<file path="config.mk">
export PLATFORM = asap7
export DESIGN_NAME = spawn_scheduler
export DESIGN_NICKNAME = d
export VERILOG_FILES = /design/src/rtl/spawn_scheduler.sv
export SDC_FILE = /design/constraint.sdc
export NUM_CORES = 1
export LEC_CHECK = 0
export BUFFER_PORTS_ARGS = -buffer_cell BUFx2_ASAP7_75t_R
export CORE_ASPECT_RATIO = 1.1
export CORE_MARGIN = 1.5
export CORE_UTILIZATION = 56
export CORNER = BC
export DETAILED_ROUTE_END_ITERATION = 8
export PLACE_DENSITY = 0.81
export SYNTH_ARGS = -nofsm -noshare
export SYNTH_HDL_FRONTEND = slang
export SYNTH_SLANG_ARGS = --single-unit
</file>
<file path="constraint.sdc">
# times in ps, capacitances in fF
create_clock -name clk -period 330 [get_ports clk]
set_clock_uncertainty 20 [all_clocks]
set_input_delay 66 -clock clk [delete_from_list [all_inputs] [get_ports clk]]
set_output_delay 66 -clock clk [all_outputs]
set_load 10 [all_outputs]
</file>
<file path="src/rtl/spawn_scheduler.sv">
// Frame-driven spawn scheduler: warm-up FSM, per-lane object lifetimes, global launch gap,
// and a round-robin single-grant arbiter that launches at most one lane per video frame.
module spawn_lane #(
    parameter int TRAVEL_FRAMES = 12
) (
    input  logic clk,
    input  logic rst_n,
    input  logic tick,
    input  logic launch,
    output logic active
);
    localparam int LW = ($clog2(TRAVEL_FRAMES + 1) < 1) ? 1 : $clog2(TRAVEL_FRAMES + 1);

    logic [LW-1:0] life;

    always_ff @(posedge clk or negedge rst_n) begin
        if (!rst_n)                      life <= '0;
        else if (launch)                 life <= LW'(TRAVEL_FRAMES);
        else if (tick && life != '0)     life <= life - 1'b1;
    end

    assign active = (life != '0);
endmodule

module spawn_scheduler #(
    parameter int LANES         = 3,
    parameter int MAX_ACTIVE    = 2,
    parameter int TRAVEL_FRAMES = 12,
    parameter int MIN_GAP       = 4,
    parameter int WARMUP        = 30
) (
    input  logic                       clk,
    input  logic                       rst_n,
    input  logic                       run,
    input  logic                       frame_tick,
    input  logic [19:0]                random,
    output logic [LANES-1:0]           spawn_en,
    output logic [LANES-1:0]           active,
    output logic [$clog2(LANES+1)-1:0] active_count,
    output logic [1:0]                 state,
    output logic [15:0]                spawned_total
);
    localparam int CW = $clog2(LANES + 1);
    localparam int PW = ($clog2(LANES) < 1) ? 1 : $clog2(LANES);
    localparam int GW = ($clog2(MIN_GAP + 1) < 1) ? 1 : $clog2(MIN_GAP + 1);
    localparam int WW = ($clog2(WARMUP + 1) < 1) ? 1 : $clog2(WARMUP + 1);

    localparam logic [1:0] S_IDLE = 2'b00;
    localparam logic [1:0] S_WARM = 2'b01;
    localparam logic [1:0] S_RUN  = 2'b10;

    logic [PW-1:0]    rr_ptr, rr_next;
    logic [GW-1:0]    gap;
    logic [WW-1:0]    warm;
    logic [LANES-1:0] req, elig, grant;
    logic             grant_ok;

    genvar g;
    generate
        for (g = 0; g < LANES; g++) begin : g_lane
            assign req[g] = &random[3*g +: 3];
            spawn_lane #(.TRAVEL_FRAMES(TRAVEL_FRAMES)) u_lane (
                .clk    (clk),
                .rst_n  (rst_n),
                .tick   (frame_tick),
                .launch (grant[g]),
                .active (active[g])
            );
        end
    endgenerate

    always_comb begin
        active_count = '0;
        for (int i = 0; i < LANES; i++) active_count = active_count + CW'(active[i]);
    end

    // Eligibility and capacity look at pre-tick lifetimes, so a lane expiring this tick waits a frame.
    assign elig     = req & ~active & {LANES{frame_tick && run && state == S_RUN}};
    assign grant_ok = (|elig) && (gap == '0) && (32'(active_count) < MAX_ACTIVE);

    always_comb begin
        grant   = '0;
        rr_next = rr_ptr;
        for (int off = 0; off < LANES; off++) begin
            int idx;
            idx = int'(rr_ptr) + off;
            if (idx >= LANES) idx = idx - LANES;
            if (grant_ok && grant == '0 && elig[idx]) begin
                grant[idx] = 1'b1;
                rr_next    = (idx + 1 == LANES) ? '0 : PW'(idx + 1);
            end
        end
    end

    // Dropping run leaves IDLE immediately, independent of the frame tick.
    always_ff @(posedge clk or negedge rst_n) begin
        if (!rst_n) begin
            state <= S_IDLE;
            warm  <= '0;
        end else if (!run) begin
            state <= S_IDLE;
            warm  <= '0;
        end else if (frame_tick) begin
            case (state)
                S_IDLE: begin
                    state <= S_WARM;
                    warm  <= WW'(WARMUP);
                end
                S_WARM: begin
                    if (warm == '0) state <= S_RUN;
                    else            warm  <= warm - 1'b1;
                end
                S_RUN:   state <= S_RUN;
                default: state <= S_IDLE;
            endcase
        end
    end

    always_ff @(posedge clk or negedge rst_n) begin
        if (!rst_n) begin
            spawn_en      <= '0;
            gap           <= '0;
            rr_ptr        <= '0;
            spawned_total <= '0;
        end else begin
            spawn_en <= grant;
            if (|grant) begin
                gap           <= GW'(MIN_GAP);
                rr_ptr        <= rr_next;
                spawned_total <= spawned_total + 16'd1;
            end else if (frame_tick && gap != '0) begin
                gap <= gap - 1'b1;
            end
        end
    end
endmodule

</file>
==> out/qor.txt, run 1 <==
Mapped Area = 35.0 µm²
WHS Endpoint = g_lane[1].u_lane.life[3]
Critical Setup Path Class = reg2reg
Cell variety after synth = 36
R2R Setup Slk = 28 ps
DP Area = 40.8 µm²
Reg-to-reg endpoint = spawned_total[13]
Nets = 342
Port Buffers = 38
Fmax achieved = 3.31 GHz
CP Capture Type = register
Post-synthesis adder-cell area fraction = 0.584%
Final Util = 68.8%
H-tree depth reported by CTS = 2
DIE HEIGHT = 11.3 µm
Most common cell in the netlist = DFFASRHQNx1
Vias/cell = 6.06
Worst relative slew slack = 55.8%
Routed len/inst = 1.50 µm
Number of synthesized register bits = 43
Fin crit share = 91.6%
Sequential area share after synthesis = 46.6%
Max cap viols = 0
Grt ovf = 0
Max Transition Viols Final = 0
Final wirelength = 568 µm
Io pins = 50
CTS max path bufs = 2
WP data arrival = 309 ps
Worst-path cell chain = AND4x1, FAx1, OR3x1, OR4x1, AO21x1, OR3x4, XNOR2x1
Top_reg_cell synth = DFFASRHQNx1
Leakage = 22.1 nW
Layout area overhead = 19.6%
CTS tree = done
Design Area, Final = 41.8 µm²
Gate Count Post-Synth = 237
Avg Inst Size Synth = 0.148 µm²
Setup violations, final = 0
Fraction of layout cells with a size suffix above 1 = 33.3%
Pwr dens = 14100 mW/mm²
Vias in the first global route = 2071
Drt drc = 0
Core ar. = 60.8 µm²
Final Hold Fails = 0
XOR/XNOR Fraction of Synth Area = 9.42%
Status = finished, final reports clean
Worst vdd ir = 3.75 mV
Gpl congestion = 0.540
Worst setup SP type = register
CP required = 337 ps
Initial Util = 57.5%
Measured slew at the worst slew-check pin = 141 ps
Postcts setup bufs = 0
Clock root buffer master = BUFx2
CTS Buf Count = 5
Crit path max-delay family = simple AND/OR/NAND/NOR gates
Clock transition at the registers of the reported paths = 27 ps
Hold Crit Depth = 1
Buf/Inv on CP = 0
Combinational family with the most area after synthesis = simple AND/OR/NAND/NOR gates
Drt pass-1 iters = 3
HP Class = reg2reg
RSZ-0062 raised after global routing = no
Largest net degree at the start of global routing = 44
Post-DP HPWL = 437 µm
Crit. Startpoint = g_lane[2].u_lane.life[0]
CTS resizes = 0
DRT iter0 DRCs = 46
Dominant cell type by area after synthesis = DFFASRHQNx1
Hold buffers post-CTS = 0
Min-delay src = g_lane[1].u_lane.life[3]
Synth top cells by count = 43 x DFFASRHQNx1, 37 x INVx1, 15 x AND3x1
Die Span X = 10.5 µm
Crit path time final = 302 ps
Asr flop ratio synth = 100%
Clk Latency, worst-skew pair = 40 ps
CP max stage delay = 58 ps
Maximum fanout along the worst path = 9
Die ar. = 119 µm²
Top-area cell type share of the netlist area = 46.6%
Yosys warnings = 1
Slowest cell on the critical path = DFFASRHQNx1
Via count = 2292
Clk sinks = 43
Compound-Gate Fraction of Synth Area = 12.1%
# rows = 30
Critical R2R Launch = g_lane[2].u_lane.life[0]
Diode count = 0
R2R depth = 7
Post-detailed-route count of antenna-violating nets = 0
All-Layer GR Usage = 6.06%
Top post-synthesis cells by area = DFFASRHQNx1 47%, XNOR2x2 6.0%, INVx1 4.6%
First-pass GRT wire length = 949 µm
Simple-Gate Fraction of Synth Area = 22.9%
## power breakdown
part           internal [W]  leakage [nW]  total, W  switching (W)
clock             0.0000820         0.902  0.000145      0.0000627
combinational      0.000102          16.5  0.000233       0.000131
sequential         0.000178          4.70  0.000210      0.0000318
## state kept, by name (all words and copies together) (netlist names)
name / flops
rr_ptr: 2
gap: 3
warm: 5
spawn_en: 3
g_lane.u_lane.life: 12
state: 2
spawned_total: 16
## cell families (layout without fill, tap and decap cells)
| group | count (synthesis) | count (layout) |
|---|---|---|
| AND/OR/NAND/NOR | 83 | 83 |
| buffers and inverters | 52 | 91 |
| flip-flops | 43 | 43 |
| AO/OA/AOI/OAI | 37 | 37 |
| XOR/XNOR | 20 | 20 |
| adder cells (fa/ha/maj) | 1 | 1 |
| other | 1 | 43 |
## placed cells by master (no fill, tap or decap)
cell,Yosys,layout
OR3x4,2,2
XNOR2x2,13,13
TIEHIx1,1,43
OR2x2,6,6
AND4x1,11,11
OA21x2,7,7
FAx1,1,1
INVx4,1,1
NOR3x1,1,1
BUFx12,0,3
NOR2x1,6,6
DFFASRHQNx1,43,43
OR5x1,1,1
AO221x1,1,1
XOR2x2,1,1
AO31x2,1,1
AND5x1,1,1
AND2x4,0,1
AOI211x1,1,1
OR3x2,1,1
NAND3x1,1,1
AND5x2,1,1
AOI21x1,4,4
OR3x1,12,12
AND2x2,13,12
AND3x1,15,15
OR4x2,1,1
BUFx3,0,5
NAND2x1,7,7
XNOR2x1,6,6
AO21x1,7,7
OAI21x1,10,10
OA211x2,6,6
INVx1,37,37
INVx2,2,2
OR4x1,4,4
BUFx2,9,43
## area by class of cell
cell class              count  area, µm²
tie cells                  43       1.88
clock buffers               8       1.06
fillers                   329       19.0
inverters                  40       1.82
repair buffers             43       3.21
well taps                  60       1.75
flip-flops and latches     43       16.3
multi-input cells         141       15.8
## how the worst max path moves through the flow
stage | endpoint | slack [ps] | cells past startpoint
2_1_floorplan | spawned_total[15] | -15 | 10
3_3_place_gp | spawned_total[13] | 35 | 7
3_5_place_dp | spawned_total[13] | 33 | 7
4_1_cts | active_count[0] | 28 | 3
5_1_grt | active_count[0] | 18 | 3
6_report | spawned_total[13] | 28 | 7
## metrics by stage
step                      hold slack, ps  power (W)  setup TNS [ps]  worst slack, ps  instances
final                               19.2   0.000588               0             27.8        378
after global routing                19.1   0.000608               0             18.5        378
after CTS                           19.1   0.000591               0             28.4        378
after detailed placement            19.2   0.000448               0             33.2        370
after global placement              18.6   0.000445               0             34.6        370
after floorplan                     16.8   0.000421           -57.8            -14.9        279
## metal layers
layer / track usage (%) / vias up / routed length, µm / share of wire (%)
M7: 0 / - / 0 / 0
M6: 0 / 0 / 0 / 0
M5: 1.61 / 0 / 12 / 2.1
M4: 2.89 / 19 / 65 / 11
M3: 11.8 / 145 / 277 / 49
M2: 13.3 / 1243 / 212 / 37
M1: - / 885 / - / -
Note: power is estimated with default switching activity, not from simulation.
==> run 2, diff against run 1 <==
--- a/config.mk
+++ b/config.mk
@@ -11,7 +11,9 @@
 export CORE_UTILIZATION = 56
 export CORNER = BC
 export DETAILED_ROUTE_END_ITERATION = 8
-export PLACE_DENSITY = 0.81
+export PLACE_DENSITY_LB_ADDON = 0.1
+export REMOVE_ABC_BUFFERS = 1
+export SLEW_MARGIN = 20
 export SYNTH_ARGS = -nofsm -noshare
 export SYNTH_HDL_FRONTEND = slang
 export SYNTH_SLANG_ARGS = --single-unit
==> run 2 against run 1 <==
Compared with the run above: clock power shrank 23%; utilization shrank 0.60 points; combinational power is essentially flat; fmax shrank 0.86%; total power shrank 5.9%; global-route usage is essentially flat; worst setup slack lost 2.6 ps; critical path depth shrank 4; die area is the same; flip-flop and latch count is the same; sequential share of layout area grew 0.34 points; critical path type is now reg2out.
==> out/qor.txt, run 2 (synthesis results as in run 1) <==
Int Power = 0.000326 W
CTS resizes = 0
DIE HEIGHT = 11.3 µm
Nets = 342
Area of the multi-input gates = 15.7 µm²
Largest net degree at the start of global routing = 44
All-Layer GR Usage = 6.03%
Gate power share = 41.7%
Most common cell after layout, fill and taps aside = BUFx2
Clock transition at the registers of the reported paths = 28 ps
Switching share of power = 41.1%
DP Area = 40.7 µm²
Io pins = 50
Clock root buffer master = BUFx2
Max Transition Viols Final = 0
Setup violations, final = 0
Number of flip-flops in the largest register = 16
CTS tree = done
Filler Cell Count = 364
Hold buffers post-CTS = 0
Diode count = 0
RSZ-0062 raised after global routing = no
Core ar. = 60.8 µm²
Postcts setup bufs = 0
Drt pass-1 iters = 3
Grt ovf = 0
H-tree depth reported by CTS = 2
Vias in the first global route = 2171
Worst relative slew slack = 57.4%
Pwr dens = 13400 mW/mm²
Drt drc = 0
CTS max path bufs = 2
CP required = 244 ps
Routed len/inst = 1.52 µm
Via count = 2305
Measured slew at the worst slew-check pin = 136 ps
Fmax achieved = 3.28 GHz
Design Area, Final = 41.5 µm²
Fin crit share = 92.4%
Vias/cell = 6.10
Die Span X = 10.5 µm
Max cap viols = 0
Critical Setup Path Class = reg2out
WP data arrival = 219 ps
Register Area = 16.3 µm²
Worst vdd ir = 3.01 mV
# rows = 30
DRT iter0 DRCs = 54
First-pass GRT wire length = 943 µm
Switching power = 0.000228 W
Hold_ws = 18.7 ps
CTS Buf Count = 5
Sum Neg Setup Slack = 0 ps
Gpl congestion = 0.522
Clock network fraction of total power = 20.3%
R2R Setup Slk = 34 ps
Final Util = 68.2%
Final Hold Fails = 0
Final wirelength = 573 µm
Layout area overhead = 18.6%
Die ar. = 119 µm²
Leakage = 21.7 nW
Largest regs = spawned_total (16), g_lane.u_lane.life (12), warm (5)
Worst setup SP type = register
Clk sinks = 43
Post-DP HPWL = 444 µm
HP Class = reg2reg
Clk Latency, worst-skew pair = 40 ps
Post-detailed-route count of antenna-violating nets = 0
Placed cells = 370
Maximum fanout along the worst path = 6
Port Buffers = 38
Initial Util = 57.5%
Most frequent cells in the layout = 44 x BUFx2, 43 x DFFASRHQNx1, 43 x TIEHIx1, 37 x INVx1, 15 x AND3x1
Most flops, register = spawned_total
Crit path time final = 305 ps
Status = finished, final reports clean
Fraction of layout cells with a size suffix above 1 = 33.3%
CP Capture Type = output pin
Layout Cells excl Fill = 378
Sequential fraction of design power = 38.0%
==> run 2: cell types whose count changed in the layout (fill, tap and decap cells not counted) <==
cell	before	now
AND2x4	1	0
BUFx12	3	1
AND2x2	12	13
INVx4	1	2
BUFx2	43	44
==> run 2: stage by stage <==
stage | power, W | setup WS [ps]
global placement | 0.000444 | 38.3
floorplan | 0.000402 | -27.8
detailed placement | 0.000446 | 38.3
finish | 0.000554 | 25.2
global route | 0.000570 | 18.1
CTS | 0.000555 | 24.2
==> run 2: power groups by stage <==
stage	logic, W	clock network (W)	registers (W)
2_1_floorplan	0.000188	0	0.000214
3_3_place_gp	0.000230	0	0.000214
3_5_place_dp	0.000232	0	0.000214
4_1_cts	0.000232	0.000114	0.000210
5_1_grt	0.000240	0.000118	0.000213
6_report	0.000231	0.000112	0.000210
==> run 2: per-layer routing <==
metal | global-route usage (%) | wire length (µm) | vias up
M3 | 12.7 | 291 | 113
M6 | 0 | 0 | 0
M1 | - | - | 883
M5 | 1.50 | 12 | 0
M7 | 0 | 0 | -
M4 | 2.42 | 48 | 22
M2 | 12.6 | 221 | 1287
==> run 2: final timing paths <==
| check | from | endpoint | depth (start not counted) |
|---|---|---|---|
| worst max register to register | g_lane[1].u_lane.life[1] | spawned_total[9] | 8 |
| worst min-delay path | g_lane[1].u_lane.life[3] | g_lane[1].u_lane.life[3] | 1 |
| min in group asynchronous | rst_n | spawned_total[3] | 1 |
| worst min register to register | g_lane[1].u_lane.life[3] | g_lane[1].u_lane.life[3] | 1 |
| worst max-delay path | g_lane[1].u_lane.life[1] | active_count[0] | 3 |
| max in group asynchronous | rst_n | g_lane[0].u_lane.life[1] | 1 |
==> run 2: cell type report <==
type	instances	share of cell area [%]
inverter	40	4.40
sequential	43	39.3
multi-input combinational	141	38.0
timing repair buffer	43	7.74
tap	60	4.22
clock buffer	7	1.62
tie	43	4.54
clock inverter	1	0.211
==> run 2: critical path: stages, from the launching register on <==
cell         delay [ps]
DFFASRHQNx1          57
AND4x1               43
FAx1                 46
BUFx2                31
==> run 3, diff against run 2 <==
--- a/config.mk
+++ b/config.mk
@@ -16,4 +16,6 @@
 export SLEW_MARGIN = 20
 export SYNTH_ARGS = -nofsm -noshare
 export SYNTH_HDL_FRONTEND = slang
+export SYNTH_HIERARCHICAL = 1
+export SYNTH_MINIMUM_KEEP_SIZE = 0
 export SYNTH_SLANG_ARGS = --single-unit
==> run 3 against run 2 <==
Compared with the run above: cell count rose by 6.3%; total power decreased by 43%; cell area grew 2.8%; clock power is 4% higher; synthesized cell count rose by 8.0%; combinational power down 71%; register-to-register slack got worse by 16 ps; largest power group is now sequential cells.
==> out/qor.txt, run 3 <==
Status = finished, final reports clean
Gate Count Post-Synth = 256
WP data arrival = 322 ps
Core ar. = 61.2 µm²
Number of flip-flops in the largest register = 16
# rows = 30
RSZ-0062 raised after global routing = no
Top post-synthesis cells by area = DFFASRHQNx1 46%, INVx1 6.5%, XNOR2x1 3.9%
Initial Util = 58.3%
Dominant cell type by area after synthesis = DFFASRHQNx1
Final wirelength = 623 µm
CTS Buf Count = 5
Synth top cells by count = 53 x INVx1, 43 x DFFASRHQNx1, 14 x AND3x1
Avg Inst Size Synth = 0.139 µm²
Measured slew at the worst slew-check pin = 167 ps
Worst setup SP type = register
Most flops, register = spawned_total
Die ar. = 121 µm²
Crit path max-delay family = simple AND/OR/NAND/NOR gates
Clk sinks = 43
Sequential area share after synthesis = 45.7%
Worst-path cell chain = AND4x2, INVx1, FAx1, NAND2x1, OR5x1, AO31x2, OR5x1, XNOR2x2
Vias in the first global route = 2411
Critical Setup Path Class = reg2reg
Cell mode on critical path = OR5x1
Clk Latency, worst-skew pair = 41 ps
Routed len/inst = 1.55 µm
Leakage = 22.1 nW
Yosys warnings = 35
Most common cell after layout, fill and taps aside = INVx1
Fmax achieved = 3.20 GHz
Mapped Area = 35.7 µm²
Global Route M3 Usage = 13.8%
Drt pass-1 iters = 4
Pwr dens = 7430 mW/mm²
Worst relative slew slack = 47.8%
DIE HEIGHT = 11.4 µm
M4 Track Usage GR = 2.32%
Max Transition Viols Final = 0
Via count = 2537
Fraction of layout cells with a size suffix above 1 = 28.4%
Most frequent cells in the layout = 53 x INVx1, 43 x BUFx2, 43 x DFFASRHQNx1, 43 x TIEHIx1, 14 x AND3x1
Post-detailed-route count of antenna-violating nets = 0
Asr flop ratio synth = 100%
Diode count = 0
Setup violations, final = 0
Largest regs = spawned_total (16), g_lane.u_lane/life (12), warm (5)
All-Layer GR Usage = 6.57%
CP Capture Type = register
Grt ovf = 0
CTS resizes = 0
Maximum fanout along the worst path = 16
CP max stage delay = 58 ps
Die Span X = 10.6 µm
Drt drc = 0
Crit path time final = 313 ps
Post-DP HPWL = 476 µm
CTS tree = done
Sum Neg Setup Slack = 0 ps
Slowest cell on the critical path = DFFASRHQNx1
Clock root buffer master = BUFx2
Max cap viols = 0
Postcts setup bufs = 0
Vias/cell = 6.31
Fin crit share = 94.7%
Buf/Inv on CP = 1
Number of synthesized register bits = 43
Nets = 366
Port Buffers = 38
Layout area overhead = 19.5%
Largest net degree at the start of global routing = 44
HP Class = in2async
Clock transition at the registers of the reported paths = 31 ps
Hold buffers post-CTS = 0
DRT iter0 DRCs = 65
CTS max path bufs = 2
Top_reg_cell synth = DFFASRHQNx1
Busiest grt layer = M2
Gpl congestion = 0.557
Io pins = 50
CP required = 339 ps
Top-area cell type share of the netlist area = 45.7%
Worst vdd ir = 2.40 mV
Cell variety after synth = 34
Most common cell in the netlist = INVx1
Final Hold Fails = 0
Grt M2 use = 14.2%
Final Util = 69.6%
First-pass GRT wire length = 1040 µm
H-tree depth reported by CTS = 2
==> run 3: changes by cell type after synthesis, sizes merged, moves of 4 or more <==
cell,previous run,this run
OR5,1,6
OR4,5,13
INV,40,54
BUF,12,6
NAND2,7,14
XNOR2,19,14
OR3,15,11
OAI21,10,4
NOR2,6,12
AND2,13,6
OA21,7,11
==> run 3: metal layers <==
metal	vias up	wire (µm)
M6	0	0
M2	1395	224
M7	-	0
M1	968	-
M3	148	322
M5	0	21
M4	26	55
==> run 3: stage by stage <==
stage	worst slack, ps	total power, W	hold slack (ps)	instances	area, µm²
6_report	17.5	0.000317	16.5	402	42.6
5_1_grt	11.0	0.000326	18.6	402	42.6
4_1_cts	17.9	0.000318	19.4	402	42.6
3_5_place_dp	22.1	0.000205	21.9	394	41.8
3_3_place_gp	23.9	0.000204	21.3	394	41.8
2_1_floorplan	6.64	0.000187	19.7	289	36.7
==> run 3: cell type report <==
cell class | instances | area (µm²)
sequential | 43 | 16.3
timing repair buffer | 45 | 3.38
fill | 370 | 18.6
clock inverter | 2 | 0.175
tie | 43 | 1.88
tap | 60 | 1.75
multi-input combinational | 149 | 16.2
clock buffer | 6 | 0.598
inverter | 54 | 2.38
==> run 3: path summary, 6_finish.rpt <==
| check | from | endpoint | slack, ps | cells after the start |
|---|---|---|---|---|
| max | g_lane[0].u_lane/life[1] | spawned_total[7] | 17 | 8 |
| min | rst_n | g_lane[1].u_lane/life[0] | 17 | 1 |
| max reg2reg | g_lane[0].u_lane/life[1] | spawned_total[7] | 17 | 8 |
| min reg2reg | gap[2] | gap[2] | 22 | 1 |
| max in group asynchronous | rst_n | g_lane[2].u_lane/life[3] | 225 | 1 |
| min in group clk | run | warm[0] | 21 | 2 |
==> run 3: cells by family (layout without fill, tap and decap cells) <==
family,Yosys count,after routing,synth area share [%]
AO/OA/AOI/OAI,44,44,14.0
XOR/XNOR,14,14,6.62
adder cells (fa/ha/maj),1,1,0.572
buffers and inverters,60,107,8.54
flip-flops,43,43,45.7
other,4,43,0.490
AND/OR/NAND/NOR,90,90,24.1
==> run 3: power breakdown <==
part	switching [W]	internal [W]	leakage (nW)
sequential	0.00000848	0.000125	4.46
combinational	0.0000428	0.0000243	17.1
clock	0.0000697	0.0000458	0.576
total	0.000121	0.000195	22.1
